<file path="src/rtl/cpu_fetch_unit.sv">
// Instruction fetch stage: reads opcode and operand bytes one at a time,
// advances the PC through the register file and hands the instruction to decode.
module cpu_fetch_unit #(
    parameter int         MEM_LATENCY                = 1,
    parameter logic [7:0] RESET_VECTOR_UNUSED_OPCODE = 8'hEA
) (
    input  logic        clk,
    input  logic        reset,
    input  logic [15:0] pc,
    output logic [15:0] pc_in,
    output logic        we_pc,
    output logic [15:0] mem_addr,
    output logic        mem_rd,
    input  logic [7:0]  mem_rdata,
    input  logic        fetch_req,
    input  logic        flush,
    output logic        busy,
    output logic        instr_valid,
    input  logic        instr_ready,
    output logic [7:0]  opcode,
    output logic [15:0] operand,
    output logic [1:0]  instr_len,
    output logic [15:0] instr_pc
);

    localparam logic [2:0] S_IDLE    = 3'd0;
    localparam logic [2:0] S_WAIT_OP = 3'd1;
    localparam logic [2:0] S_WAIT_LO = 3'd2;
    localparam logic [2:0] S_WAIT_HI = 3'd3;
    localparam logic [2:0] S_HOLD    = 3'd4;

    localparam logic [2:0] LAT = 3'(MEM_LATENCY);

    function automatic logic [1:0] decode_len(input logic [7:0] op);
        logic [3:0] lo;
        logic [3:0] hi;
        logic [1:0] len;
        lo = op[3:0];
        hi = op[7:4];
        if (lo == 4'h8 || lo == 4'hA ||
            op == 8'h00 || op == 8'h40 || op == 8'h60)
            len = 2'd1;
        else if (lo >= 4'hC || op == 8'h20 ||
                 ((lo == 4'h9 || lo == 4'hB) && hi[0]))
            len = 2'd3;
        else
            len = 2'd2;
        return len;
    endfunction

    logic [2:0]  state_q, state_d;
    logic [2:0]  cnt_q, cnt_d;
    logic [15:0] pc_in_q, pc_in_d;
    logic        we_pc_q, we_pc_d;
    logic [15:0] mem_addr_q, mem_addr_d;
    logic        mem_rd_q, mem_rd_d;
    logic        busy_q;
    logic        valid_q, valid_d;
    logic [7:0]  opcode_q, opcode_d;
    logic [15:0] operand_q, operand_d;
    logic [1:0]  len_q, len_d;
    logic [15:0] ipc_q, ipc_d;
    logic        issue;
    logic [1:0]  rd_len;

    assign rd_len = decode_len(mem_rdata);

    // Next-state: wait for each byte, capture it, then issue the next one
    always_comb begin
        state_d    = state_q;
        cnt_d      = cnt_q;
        pc_in_d    = pc_in_q;
        we_pc_d    = 1'b0;
        mem_addr_d = mem_addr_q;
        mem_rd_d   = 1'b0;
        valid_d    = valid_q;
        opcode_d   = opcode_q;
        operand_d  = operand_q;
        len_d      = len_q;
        ipc_d      = ipc_q;
        issue      = 1'b0;
        if (flush) begin
            state_d = S_IDLE;
            valid_d = 1'b0;
        end else begin
            case (state_q)
                S_IDLE: begin
                    if (fetch_req) begin
                        ipc_d   = pc;
                        issue   = 1'b1;
                        state_d = S_WAIT_OP;
                    end
                end
                S_WAIT_OP: begin
                    if (cnt_q != 3'd0) begin
                        cnt_d = cnt_q - 3'd1;
                    end else begin
                        opcode_d  = mem_rdata;
                        operand_d = 16'h0000;
                        len_d     = rd_len;
                        if (rd_len == 2'd1) begin
                            valid_d = 1'b1;
                            state_d = S_HOLD;
                        end else begin
                            issue   = 1'b1;
                            state_d = S_WAIT_LO;
                        end
                    end
                end
                S_WAIT_LO: begin
                    if (cnt_q != 3'd0) begin
                        cnt_d = cnt_q - 3'd1;
                    end else begin
                        operand_d[7:0] = mem_rdata;
                        if (len_q == 2'd2) begin
                            valid_d = 1'b1;
                            state_d = S_HOLD;
                        end else begin
                            issue   = 1'b1;
                            state_d = S_WAIT_HI;
                        end
                    end
                end
                S_WAIT_HI: begin
                    if (cnt_q != 3'd0) begin
                        cnt_d = cnt_q - 3'd1;
                    end else begin
                        operand_d[15:8] = mem_rdata;
                        valid_d         = 1'b1;
                        state_d         = S_HOLD;
                    end
                end
                S_HOLD: begin
                    if (instr_ready) begin
                        valid_d = 1'b0;
                        state_d = S_IDLE;
                    end
                end
                default: state_d = S_IDLE;
            endcase
        end
        if (issue) begin
            mem_addr_d = pc;
            mem_rd_d   = 1'b1;
            pc_in_d    = pc + 16'd1;
            we_pc_d    = 1'b1;
            cnt_d      = LAT;
        end
    end

    // State and output registers with synchronous reset
    always_ff @(posedge clk) begin
        if (reset) begin
            state_q    <= S_IDLE;
            cnt_q      <= 3'd0;
            pc_in_q    <= 16'h0000;
            we_pc_q    <= 1'b0;
            mem_addr_q <= 16'h0000;
            mem_rd_q   <= 1'b0;
            busy_q     <= 1'b0;
            valid_q    <= 1'b0;
            opcode_q   <= RESET_VECTOR_UNUSED_OPCODE;
            operand_q  <= 16'h0000;
            len_q      <= 2'd1;
            ipc_q      <= 16'h0000;
        end else begin
            state_q    <= state_d;
            cnt_q      <= cnt_d;
            pc_in_q    <= pc_in_d;
            we_pc_q    <= we_pc_d;
            mem_addr_q <= mem_addr_d;
            mem_rd_q   <= mem_rd_d;
            busy_q     <= (state_d != S_IDLE);
            valid_q    <= valid_d;
            opcode_q   <= opcode_d;
            operand_q  <= operand_d;
            len_q      <= len_d;
            ipc_q      <= ipc_d;
        end
    end

    assign pc_in       = pc_in_q;
    assign we_pc       = we_pc_q;
    assign mem_addr    = mem_addr_q;
    assign mem_rd      = mem_rd_q;
    assign busy        = busy_q;
    assign instr_valid = valid_q;
    assign opcode      = opcode_q;
    assign operand     = operand_q;
    assign instr_len   = len_q;
    assign instr_pc    = ipc_q;

endmodule

</file>
<file path="config.mk">
export PLATFORM = ihp-sg13g2
export DESIGN_NAME = cpu_fetch_unit
export DESIGN_NICKNAME = d
export VERILOG_FILES = /design/src/rtl/cpu_fetch_unit.sv
export SDC_FILE = /design/constraint.sdc
export NUM_CORES = 1
export LEC_CHECK = 0
export ABC_CLOCK_PERIOD_IN_PS = 1100
export BUFFER_PORTS_ARGS = -buffer_cell sg13g2_buf_2
export CORE_MARGIN = 20
export CORE_UTILIZATION = 30
export DETAILED_ROUTE_END_ITERATION = 10
export PLACE_DENSITY = 0.59
export SETUP_SLACK_MARGIN = 0.15
export SLEW_MARGIN = 20
export SYNTH_ARGS = -nofsm -noshare
export SYNTH_HDL_FRONTEND = slang
export SYNTH_SLANG_ARGS = --single-unit
</file>
<file path="constraint.sdc">
create_clock -name clk -period 1.1 [get_ports clk]
set_input_delay 0.11 -clock clk [delete_from_list [all_inputs] [get_ports clk]]
set_output_delay 0.11 -clock clk [all_outputs]
set_load 0.03 [all_outputs]
</file>
# Word-level counts from Yosys, hierarchy flattened
# Cells that the tools add are included.
# totals
ff_bits	83
input_bits	29
output_inout_bits	78
# op_classes
add_sub_neg	2
magnitude_cmp	1
n_eq_ne	20
n_mux	34
bitwise_logic	2
reduce_logical	27
# op_table
cell	n
8-bit case mux with 2 select lines	2
3-bit 2-to-1 mux	8
1-bit 2-to-1 mux	18
16-bit by 1-bit adder with 16-bit output, second input constant	1
4-bit equality test, second input constant	4
8-bit by 7-bit equality test with 1-bit output, second input constant	2
16-bit 2-to-1 mux	1
3-bit case mux with 5 select lines	1
2-bit != test, second input constant	6
3-bit AND reduction	4
8-bit by 6-bit equality test with 1-bit output, second input constant	1
8-bit zero test	1
8-bit 2-to-1 mux	1
4-bit AND reduction	2
2-bit nonzero test	4
1-bit logical OR	7
7-bit AND reduction	1
3-bit by 2-bit equality test with 1-bit output, second input constant	2
3-bit nonzero test	2
4-bit greater-or-equal comparator, second input constant	1
1-bit case mux with 4 select lines	1
4-bit nonzero test	1
2-bit OR reduction	2
3-bit by 1-bit equality test with 1-bit output, second input constant	1
11 further kinds	12

# Logic depth before layout (Yosys ltp)
# Gate-level depths: netlist (run 1).
# logic_depth
ltp_word	13
depth_mapped	8
ltp_nobuf	5

# Worst setup path after synthesis (run 1)
# No wires, ideal clock.
# synth_path
path_type	register -> register
from	register cnt_q[1]
to	register mem_addr_q[1], in the netlist mem_addr[1]
setup_time_ns	0.119
arrival_ns	1.097
t_required_ns	0.981
setup_slack_ns	-0.116
path_stages_with_launch	9
path_buffers	3
cell_sequence	dfrbpq_1 nor3_2 nand4_1 buf_4 a221oi_1 buf_4 buf_8 nor4_1 a21o_1
# synth_between
elab_chain_len	4
elab_cells_between_ends	5
# synth_lines
element	line	rtl
start, declared	52	logic [2:0] cnt_q, cnt_d;
start signal, assigned	168	cnt_q <= cnt_d;
3-bit nonzero test *	95, 111	
1-bit 2-to-1 mux, on equally long branches	111, 95	
1-bit case mux with 3 select lines *	86	case (state_q)
1-bit 2-to-1 mux *	82	if (flush) begin
end signal, assigned	171	mem_addr_q <= mem_addr_d;
end, declared	55	logic [15:0] mem_addr_q, mem_addr_d;
# Every way passes the cells marked *; elsewhere a longest branch is shown, timed or not.
# A chain may end at the register's enable or synchronous reset.

# Worst setup path after layout (run 1)
# layout_path
from	register state_q[2]
to	register mem_addr_q[4], in the netlist mem_addr[4]
# layout_between
elab_chain_len	3
elab_cells_between_ends	5
# layout_lines
element	line	rtl
start, declared	51	logic [2:0] state_q, state_d;
start signal, assigned	167	state_q <= state_d;
3-bit by 2-bit equality test with 1-bit output (tied with other cells)	86	
1-bit case mux with 3 select lines *	86	
1-bit 2-to-1 mux *	82	
# Marks and branches as above.

==> results of run 1 <==
==> repair_timing <==
| item | CTS | global route |
|---|---|---|
| setup buffers | 12 | 7 |
| pin swaps | 34 | 19 |
| resized for setup | 72 | 40 |
| setup endpoints to repair | 82 | 83 |
==> critical path: stages, from the launching register on <==
cell      delay, ps
dfrbpq_2        200
nor2_2           70
nand4_1         170
a221oi_1        180
buf_4           210
buf_8           110
nor4_1           40
a21o_1          120
==> kinds of logic after synthesis <==
logic type	after synthesis
xor gates and xnor gates	16
muxes	1
AOI/OAI and AO/OA	91
buffers and inverters	87
and+or+nand+nor	175
DFF	83
other	1
==> layout make-up <==
class | count | area (um2) | share of cell area (%)
Clock buffer | 17 | 749 | 6.55
Clock inverter | 13 | 70.8 | 0.619
Inverter | 56 | 307 | 2.68
Multi-Input combinational cell | 283 | 3340 | 29.2
Sequential cell | 83 | 4080 | 35.7
Tie cell | 83 | 602 | 5.27
Timing Repair Buffer | 227 | 2290 | 20.0
==> sequential cells by signal, summed over array words and instances, names as in the netlist <==
name / cells
pc_in: 16
instr_len: 2
busy: 1
instr_pc: 16
operand: 16
instr_valid: 1
state_q: 3
cnt_q: 3
opcode: 8
mem_addr: 16
mem_rd: 1
==> worst max path at each step <==
stage	start	endpoint	slack (ps)	cells after the start
floorplan	cnt_q[0]$_SDFFE_PP0P_	mem_addr[1]$_SDFFE_PP0P_	-80	8
global placement	mem_rdata[2]	mem_addr[8]$_SDFFE_PP0P_	-150	8
detailed placement	state_q[1]$_SDFF_PP0_	pc_in[15]$_SDFFE_PP0P_	-140	6
CTS	cnt_q[0]$_SDFFE_PP0P_	pc_in[15]$_SDFFE_PP0P_	-100	7
global route	cnt_q[2]$_SDFFE_PP0P_	pc_in[1]$_SDFFE_PP0P_	-190	7
finish	state_q[2]$_SDFF_PP0_	mem_addr[4]$_SDFFE_PP0P_	-140	7
==> stage by stage <==
| step | TNS (ps) | hold slack (ps) |
|---|---|---|
| 6_report | -4410 | 34.3 |
| 5_1_grt | -7400 | 26.9 |
| 4_1_cts | -2920 | 27.6 |
| 3_5_place_dp | -4620 | 291 |
| 3_3_place_gp | -4320 | 290 |
| 2_1_floorplan | -2300 | 213 |
==> placed cells by master, fill, tap and decap left out, drive strengths merged, types with 13 or more instances in the layout <==
cell type  netlist  layout
buf             31     244
tiehi            1      83
dfrbpq          83      83
inv             56      69
nand2           51      51
a21oi           38      38
nor4            36      36
a21o            33      33
nor2            23      23
nor3            18      18
nand3           13      13
==> routing by layer <==
layer	vias up	wire (um)
Metal2	1816	10600
Metal1	2131	-
Metal3	92	8030
Metal4	0	587
Metal5	-	0
==> power by group <==
group	switching, uW	internal, uW
Clock	1020	2210
Combinational	468	316
Sequential	42.4	4210
Total	1530	6740
==> results.py, run 1 <==
metrics = {
    "drt": {
        "drc": 0,
        "wl_per_cell_um": 25.3,
        "detail-route-antenna-nets": 0,
        "via_per_inst": 5.30,
        "first_pass_iters": 4,
        "wl_um": 19300,
        "vias": 4039,
        "drt-initial-drc-count": 260,
    },
    "synthesis": {
        "synthCells": 454,
        "ys_seq_elements": 83,
        "synth_top_cell_by_area": "dfrbpq_1",
        "synth.distinct_cells": 31,
        "synth_top_area_share_pct": 54.4,
        "synth-seq-area-share_pct": 54.4,
        "synth_comb_area_leader": "simple AND/OR/NAND/NOR gates",
        "synth-simple-area-share_pct": 20.9,
        "netlist_top_cells_count": "83 x dfrbpq_1, 56 x inv_1, 51 x nand2_1",
        "synth_area_leaders": "dfrbpq_1 54%, a21o_1 5.6%, nor4_1 5.1%, nand2_1 5.0%, a21oi_1 4.5%",
        "yosysMostFrequentCell": "dfrbpq_1",
        "synth_compound_area_share_pct": 13.0,
        "synth.area.mux_share_pct": 0.243,
        "synth_warnings": 1,
        "synth_flop_cell": "dfrbpq_1",
        "synth-xor-area-share_pct": 3.11,
        "synthesis.area_um2": 7470,
        "avgSynthCellArea_um2": 16.5,
    },
    "clock_tree": {
        "cts_tree": "done",
        "clk_pin_slew_ps": 30,
        "clock-sinks": 83,
        "ctsRootBufferMaster": "buf_8",
        "clockBufferDepth": 2,
        "htreeDepth": 4,
        "clk_latency_ps": 300,
        "ctsHoldBuffers": 0,
        "cts_buffers": 17,
    },
    "power_and_ir_drop": {
        "powerDensity_nw_per_um2": 723,
        "vdd_drop_max_v": 0.0165,
        "total_power_uw": 8270,
        "p_leak_uw": 0.888,
    },
    "sta": {
        "timing.final.crit_period_ps": 1240,
        "setup_viol": 47,
        "maxSlewViolCount": 0,
        "rsz0062_at_grt": "yes",
        "fmax_ghz": 0.806,
        "clock_skew_ps": 7.18,
        "drv_fanout": 1,
        "slew_headroom_pct": 88.9,
        "tightest_slew_ps": 278,
        "fin_crit_sh_pct": 113,
        "finalHoldViolCount": 0,
        "fin_ws_ps": -140,
    },
    "worst_hold_path": {
        "hold_depth": 3,
        "min_from": "pc[13]",
        "hold_path_class": "in -> reg",
        "whs_endpoint": "instr_pc[13]$_SDFFE_PP0P_",
    },
    "placement": {
        "dpl_cell_area_um2": 9720,
        "dp.cells": 713,
        "place_ws_ps": -135,
        "gp_congestion": 0.533,
        "dp_hpwl_um": 14800,
        "port_buffers": 106,
    },
    "critical_path": {
        "crit_type": "reg -> reg",
        "cp-start-kind": "flop",
        "required_ps": 1280,
        "path_max_fanout": 8,
        "regToRegSetupSlack_ps": -140,
        "rr_startpoint": "state_q[2]$_SDFF_PP0_",
        "rr_worst_depth": 7,
        "end_kind": "flop",
        "r2r_end": "mem_addr[4]$_SDFFE_PP0P_",
        "cp.arrival_ps": 1420,
    },
    "floorplan": {
        "core_um2": 24400,
        "die_x_um": 198,
        "ios": 107,
        "initial_core_util_pct": 30.6,
        "nWellTaps": 0,
        "die_area_um2": 39100,
        "die_y_um": 198,
        "rows": 41,
    },
    "cells_and_area": {
        "final_cells": 762,
        "stdcell_area_um2": 11400,
        "area_growth_pct": 53.1,
        "nets": 780,
        "num-fill-cells": 1430,
        "final_layout_size_suffix_gt1_share_pct": 35.4,
        "final_core_util_pct": 46.9,
        "diodes": 0,
    },
    "global_route": {
        "grtUsagemetal2_pct": 17.1,
        "grt_pass1_vias": 4168,
        "grt_pass1_wl_um": 28500,
        "use_metal4_pct": 0,
        "globalRoutemetal3Util_pct": 9.80,
        "grt-busiest-layer": "Metal2",
        "globalRouteTotalUtil_pct": 6.51,
        "overflow": 0,
        "antenna_found_initial": 0,
        "grt_max_degree": 17,
    },
    "status": {
        "status": "complete, but fails checks",
        "violations": "fanout limit, setup timing",
    },
    "flow_run": {
        "maxCapViolations": 0,
    },
}
(Power assumes the default switching activity.)
==> run 2, diff against run 1 <==
- ABC_AREA: not set -> 1
- CORE_MARGIN: 20 -> not set
- SKIP_CTS_REPAIR_TIMING: not set -> 1
==> results.py, run 2 <==
metrics = {
    "status": {
        "status": "complete, but fails checks",
        "violations": "fanout limit, setup timing",
    },
    "critical_path": {
        "crit_type": "reg -> reg",
        "end_kind": "flop",
        "required_ps": 1280,
        "cp-start-kind": "flop",
        "cp.arrival_ps": 1470,
        "path_max_fanout": 8,
    },
    "global_route": {
        "globalRouteTotalUtil_pct": 6.38,
        "grt_pass1_vias": 3867,
        "grt_pass1_wl_um": 24400,
        "antenna_found_initial": 0,
        "overflow": 0,
        "grt_max_degree": 17,
    },
    "power_and_ir_drop": {
        "p_leak_uw": 0.790,
        "total_power_uw": 8190,
        "vdd_drop_max_v": 0.0198,
        "powerDensity_nw_per_um2": 797,
    },
    "placement": {
        "dp_hpwl_um": 13000,
        "port_buffers": 106,
        "dpl_cell_area_um2": 9150,
        "gp_congestion": 0.524,
    },
    "drt": {
        "wl_um": 15900,
        "first_pass_iters": 4,
        "wl_per_cell_um": 21.7,
        "drc": 0,
        "detail-route-antenna-nets": 0,
        "drt-initial-drc-count": 133,
        "via_per_inst": 4.88,
        "vias": 3570,
    },
    "synthesis": {
        "synth_area_leaders": "dfrbpq_1 60%, o21ai_1 8.3%, inv_1 5.6%, nand2_1 5.5%, a21oi_1 4.8%",
        "netlist_top_cells_count": "83 x dfrbpq_1, 70 x inv_1, 62 x o21ai_1",
        "synth.distinct_cells": 24,
        "synthesis.area_um2": 6750,
        "synth_warnings": 1,
        "avgSynthCellArea_um2": 16.1,
        "ys_seq_elements": 83,
        "synth_flop_cell": "dfrbpq_1",
        "synthCells": 418,
        "synth_top_cell_by_area": "dfrbpq_1",
        "synth-seq-area-share_pct": 60.2,
        "synth_top_area_share_pct": 60.2,
        "yosysMostFrequentCell": "dfrbpq_1",
    },
    "floorplan": {
        "rows": 39,
        "ios": 107,
        "die_x_um": 185,
        "die_area_um2": 34200,
        "initial_core_util_pct": 30.7,
        "nWellTaps": 0,
        "die_y_um": 185,
        "core_um2": 22000,
    },
    "clock_tree": {
        "cts_buffers": 17,
        "htreeDepth": 4,
        "clockBufferDepth": 2,
        "clk_latency_ps": 300,
        "clk_pin_slew_ps": 30,
        "clock-sinks": 83,
        "ctsRootBufferMaster": "buf_8",
        "cts_tree": "done",
    },
    "cells_and_area": {
        "layout_commonest_cell": "buf_2",
        "multiInputGateArea_um2": 2300,
        "final_layout_size_suffix_gt1_share_pct": 28.7,
        "num-fill-cells": 1357,
        "mostFrequentLayoutCells": "119 x buf_2, 83 x tiehi, 79 x buf_1",
        "area_growth_pct": 52.4,
        "nets": 749,
        "regArea_um2": 4080,
        "stdcell_area_um2": 10300,
        "diodes": 0,
    },
    "sta": {
        "rsz0062_at_grt": "yes",
        "maxSlewViolCount": 0,
        "fin_crit_sh_pct": 117,
        "slew_headroom_pct": 91.2,
        "clock_skew_ps": 4.63,
        "fin_ws_ps": -186,
        "finalHoldViolCount": 0,
        "drv_fanout": 1,
        "timing.final.crit_period_ps": 1290,
        "holdWs_ps": 22.9,
        "fmax_ghz": 0.778,
        "setup_viol": 51,
        "tightest_slew_ps": 221,
    },
    "worst_hold_path": {
        "hold_path_class": "in -> reg",
    },
    "flow_run": {
        "maxCapViolations": 0,
    },
}
[run 2: path summary, 6_finish.rpt]
path                            start                       end  slack [ps]  cells after the start
max             state_q[0]$_SDFF_PP0_    pc_in[15]$_SDFFE_PP0P_        -190                     12
min                             reset  operand[13]$_SDFFE_PP0P_          20                      2
max reg2reg     state_q[0]$_SDFF_PP0_    pc_in[15]$_SDFFE_PP0P_        -190                     12
min reg2reg  instr_valid$_SDFFE_PP0P_  instr_valid$_SDFFE_PP0P_         290                      2
[run 2: stage by stage]
stage	util, %	TNS (ps)	cells	worst slack (ps)
floorplan	-	-994	500	-173
global placement	41.6	-6920	691	-226
detailed placement	41.6	-7830	691	-248
CTS	45.3	-7190	721	-231
global route	46.7	-10950	731	-276
finish	46.7	-5450	731	-186
[run 2: cells by family after synthesis]
kind of cell	share of synthesized area, %
compound gates	16.0
flops	60.2
buf+inv	7.72
other cells	0.108
simple gates	15.5
xor+xnor	0.430
[run 2: layer usage]
metal | up-vias | wire length, um | global-route usage [%]
Metal1 | 1956 | - | -
Metal5 | - | 0 | 0
Metal4 | 0 | 225 | 0
Metal2 | 1561 | 8330 | 15.3
Metal3 | 53 | 7320 | 10.7
[run 2: area by class of cell]
type | count | share of cell area (%)
flip-flops and latches | 83 | 39.7
multi-input cells | 245 | 22.3
repair buffers | 219 | 20.2
clock buffers | 17 | 7.29
tie cells | 83 | 5.86
inverters | 71 | 3.97
clock inverters | 13 | 0.688
[run 2: report_power, final]
part           switching [uW]  internal, uW  total, uW
Combinational             429           260        689
Sequential               45.8          4230       4280
Clock                    1020          2210       3230
[run 2: critical path, stage by stage, from the launching register on]
cell,delay [ps]
dfrbpq_2,200
buf_4,80
a21oi_2,60
and2_1,100
a22oi_1,90
nand2_2,60
nand2_2,70
buf_1,80
nor2_2,120
buf_8,120
nand2_2,50
nand2b_1,80
nand2_1,40
==> run 3, diff against run 2 <==
- SKIP_LAST_GASP: not set -> 1
==> results.py, run 3 (synthesis gave the netlist of run 2 again) <==
metrics = {
    "placement": {
        "gp_congestion": 0.524,
        "port_buffers": 106,
        "dp_hpwl_um": 13000,
        "dp.cells": 691,
    },
    "sta": {
        "clock_skew_ps": 4.91,
        "timing.final.crit_period_ps": 1290,
        "holdWs_ps": 24.3,
        "rsz0062_at_grt": "yes",
        "setup_viol": 51,
        "finalHoldViolCount": 0,
        "slew_headroom_pct": 91.2,
        "fmax_ghz": 0.778,
        "fin_ws_ps": -186,
        "fin_crit_sh_pct": 117,
        "drv_fanout": 1,
        "maxSlewViolCount": 0,
        "tightest_slew_ps": 221,
    },
    "floorplan": {
        "core_um2": 22000,
        "nWellTaps": 0,
        "die_x_um": 185,
        "initial_core_util_pct": 30.7,
        "ios": 107,
        "die_area_um2": 34200,
        "rows": 39,
        "die_y_um": 185,
    },
    "worst_hold_path": {
        "whs_endpoint": "operand[13]$_SDFFE_PP0P_",
        "min_from": "reset",
        "hold_depth": 2,
        "hold_path_class": "in -> reg",
    },
    "clock_tree": {
        "htreeDepth": 4,
        "ctsRootBufferMaster": "buf_8",
        "clockBufferDepth": 2,
        "clk_latency_ps": 300,
        "cts_buffers": 17,
        "clk_pin_slew_ps": 30,
        "cts_tree": "done",
        "clock-sinks": 83,
    },
    "cells_and_area": {
        "nets": 749,
        "area_growth_pct": 52.4,
        "final_layout_size_suffix_gt1_share_pct": 28.6,
        "diodes": 0,
        "num-fill-cells": 1355,
        "layout_commonest_cell": "buf_2",
        "final_cells": 731,
        "mostFrequentLayoutCells": "118 x buf_2, 83 x tiehi, 80 x buf_1",
    },
    "critical_path": {
        "rr_startpoint": "state_q[0]$_SDFF_PP0_",
        "cp.arrival_ps": 1470,
        "required_ps": 1280,
        "crit_type": "reg -> reg",
        "end_kind": "flop",
        "path_max_fanout": 8,
        "cp-start-kind": "flop",
        "r2r_end": "pc_in[15]$_SDFFE_PP0P_",
        "regToRegSetupSlack_ps": -190,
        "rr_worst_depth": 12,
    },
    "status": {
        "status": "complete, but fails checks",
        "violations": "fanout limit, setup timing",
    },
    "drt": {
        "via_per_inst": 4.89,
        "wl_um": 15900,
        "first_pass_iters": 4,
        "drc": 0,
        "detail-route-antenna-nets": 0,
        "drt-initial-drc-count": 134,
        "wl_per_cell_um": 21.7,
        "vias": 3571,
    },
    "global_route": {
        "antenna_found_initial": 0,
        "grt_pass1_vias": 3867,
        "grt_pass1_wl_um": 24400,
        "grt_max_degree": 17,
        "globalRouteTotalUtil_pct": 6.38,
        "overflow": 0,
    },
    "power_and_ir_drop": {
        "vdd_drop_max_v": 0.0197,
        "powerDensity_nw_per_um2": 796,
        "p_leak_uw": 0.791,
    },
    "flow_run": {
        "maxCapViolations": 0,
    },
}
[run 3: changes by cell type in the layout (fill, tap and decap cells not counted)]
cell,previous run,this run
buf_1,79,80
buf_2,119,118
[run 3: through the flow]
stage / total power, uW / instance area [um2] / TNS [ps] / worst slack [ps] / utilization (%)
CTS: 8220 / 9970 / -7190 / -231 / 45.3
detailed placement: 4960 / 9150 / -7830 / -248 / 41.6
global route: 8470 / 10300 / -10990 / -280 / 46.7
floorplan: 4660 / 7520 / -994 / -173 / -
global placement: 4950 / 9150 / -6920 / -226 / 41.6
finish: 8190 / 10300 / -5550 / -186 / 46.7
[run 3: routing by layer]
layer,routed length [um],track usage (%)
Metal4,215,0
Metal2,8340,15.3
Metal5,0,0
Metal3,7320,10.7
[run 3: worst max-delay path by stage]
stage | from | endpoint | depth (start not counted)
global route | state_q[0]$_SDFF_PP0_ | mem_addr[5]$_SDFFE_PP0P_ | 10
global placement | pc[1] | pc_in[14]$_SDFFE_PP0P_ | 11
floorplan | pc[1] | pc_in[15]$_SDFFE_PP0P_ | 9
finish | state_q[0]$_SDFF_PP0_ | pc_in[15]$_SDFFE_PP0P_ | 12
detailed placement | pc[1] | pc_in[14]$_SDFFE_PP0P_ | 10
CTS | state_q[0]$_SDFF_PP0_ | pc_in[15]$_SDFFE_PP0P_ | 11
[run 3: area by class of cell]
| class | count | area, um2 | area share (%) |
|---|---|---|---|
| multi-input combinational | 245 | 2300 | 22.3 |
| clock inverter | 13 | 70.8 | 0.688 |
| clock buffer | 17 | 749 | 7.29 |
| inverter | 71 | 408 | 3.97 |
| sequential | 83 | 4080 | 39.7 |
| timing repair buffer | 219 | 2080 | 20.2 |
| tie | 83 | 602 | 5.86 |
[run 3: critical path: stages (launching register included)]
cell	delay (ps)
dfrbpq_2	200
buf_4	80
a21oi_2	60
and2_1	100
a22oi_1	90
nand2_2	60
nand2_2	70
buf_1	80
nor2_2	120
buf_8	120
nand2_2	50
nand2b_1	80
nand2_1	40
[run 3: power breakdown]
| part | switching, uW | internal (uW) |
|---|---|---|
| Sequential | 45.7 | 4230 |
| Combinational | 429 | 260 |
| Clock | 1010 | 2210 |
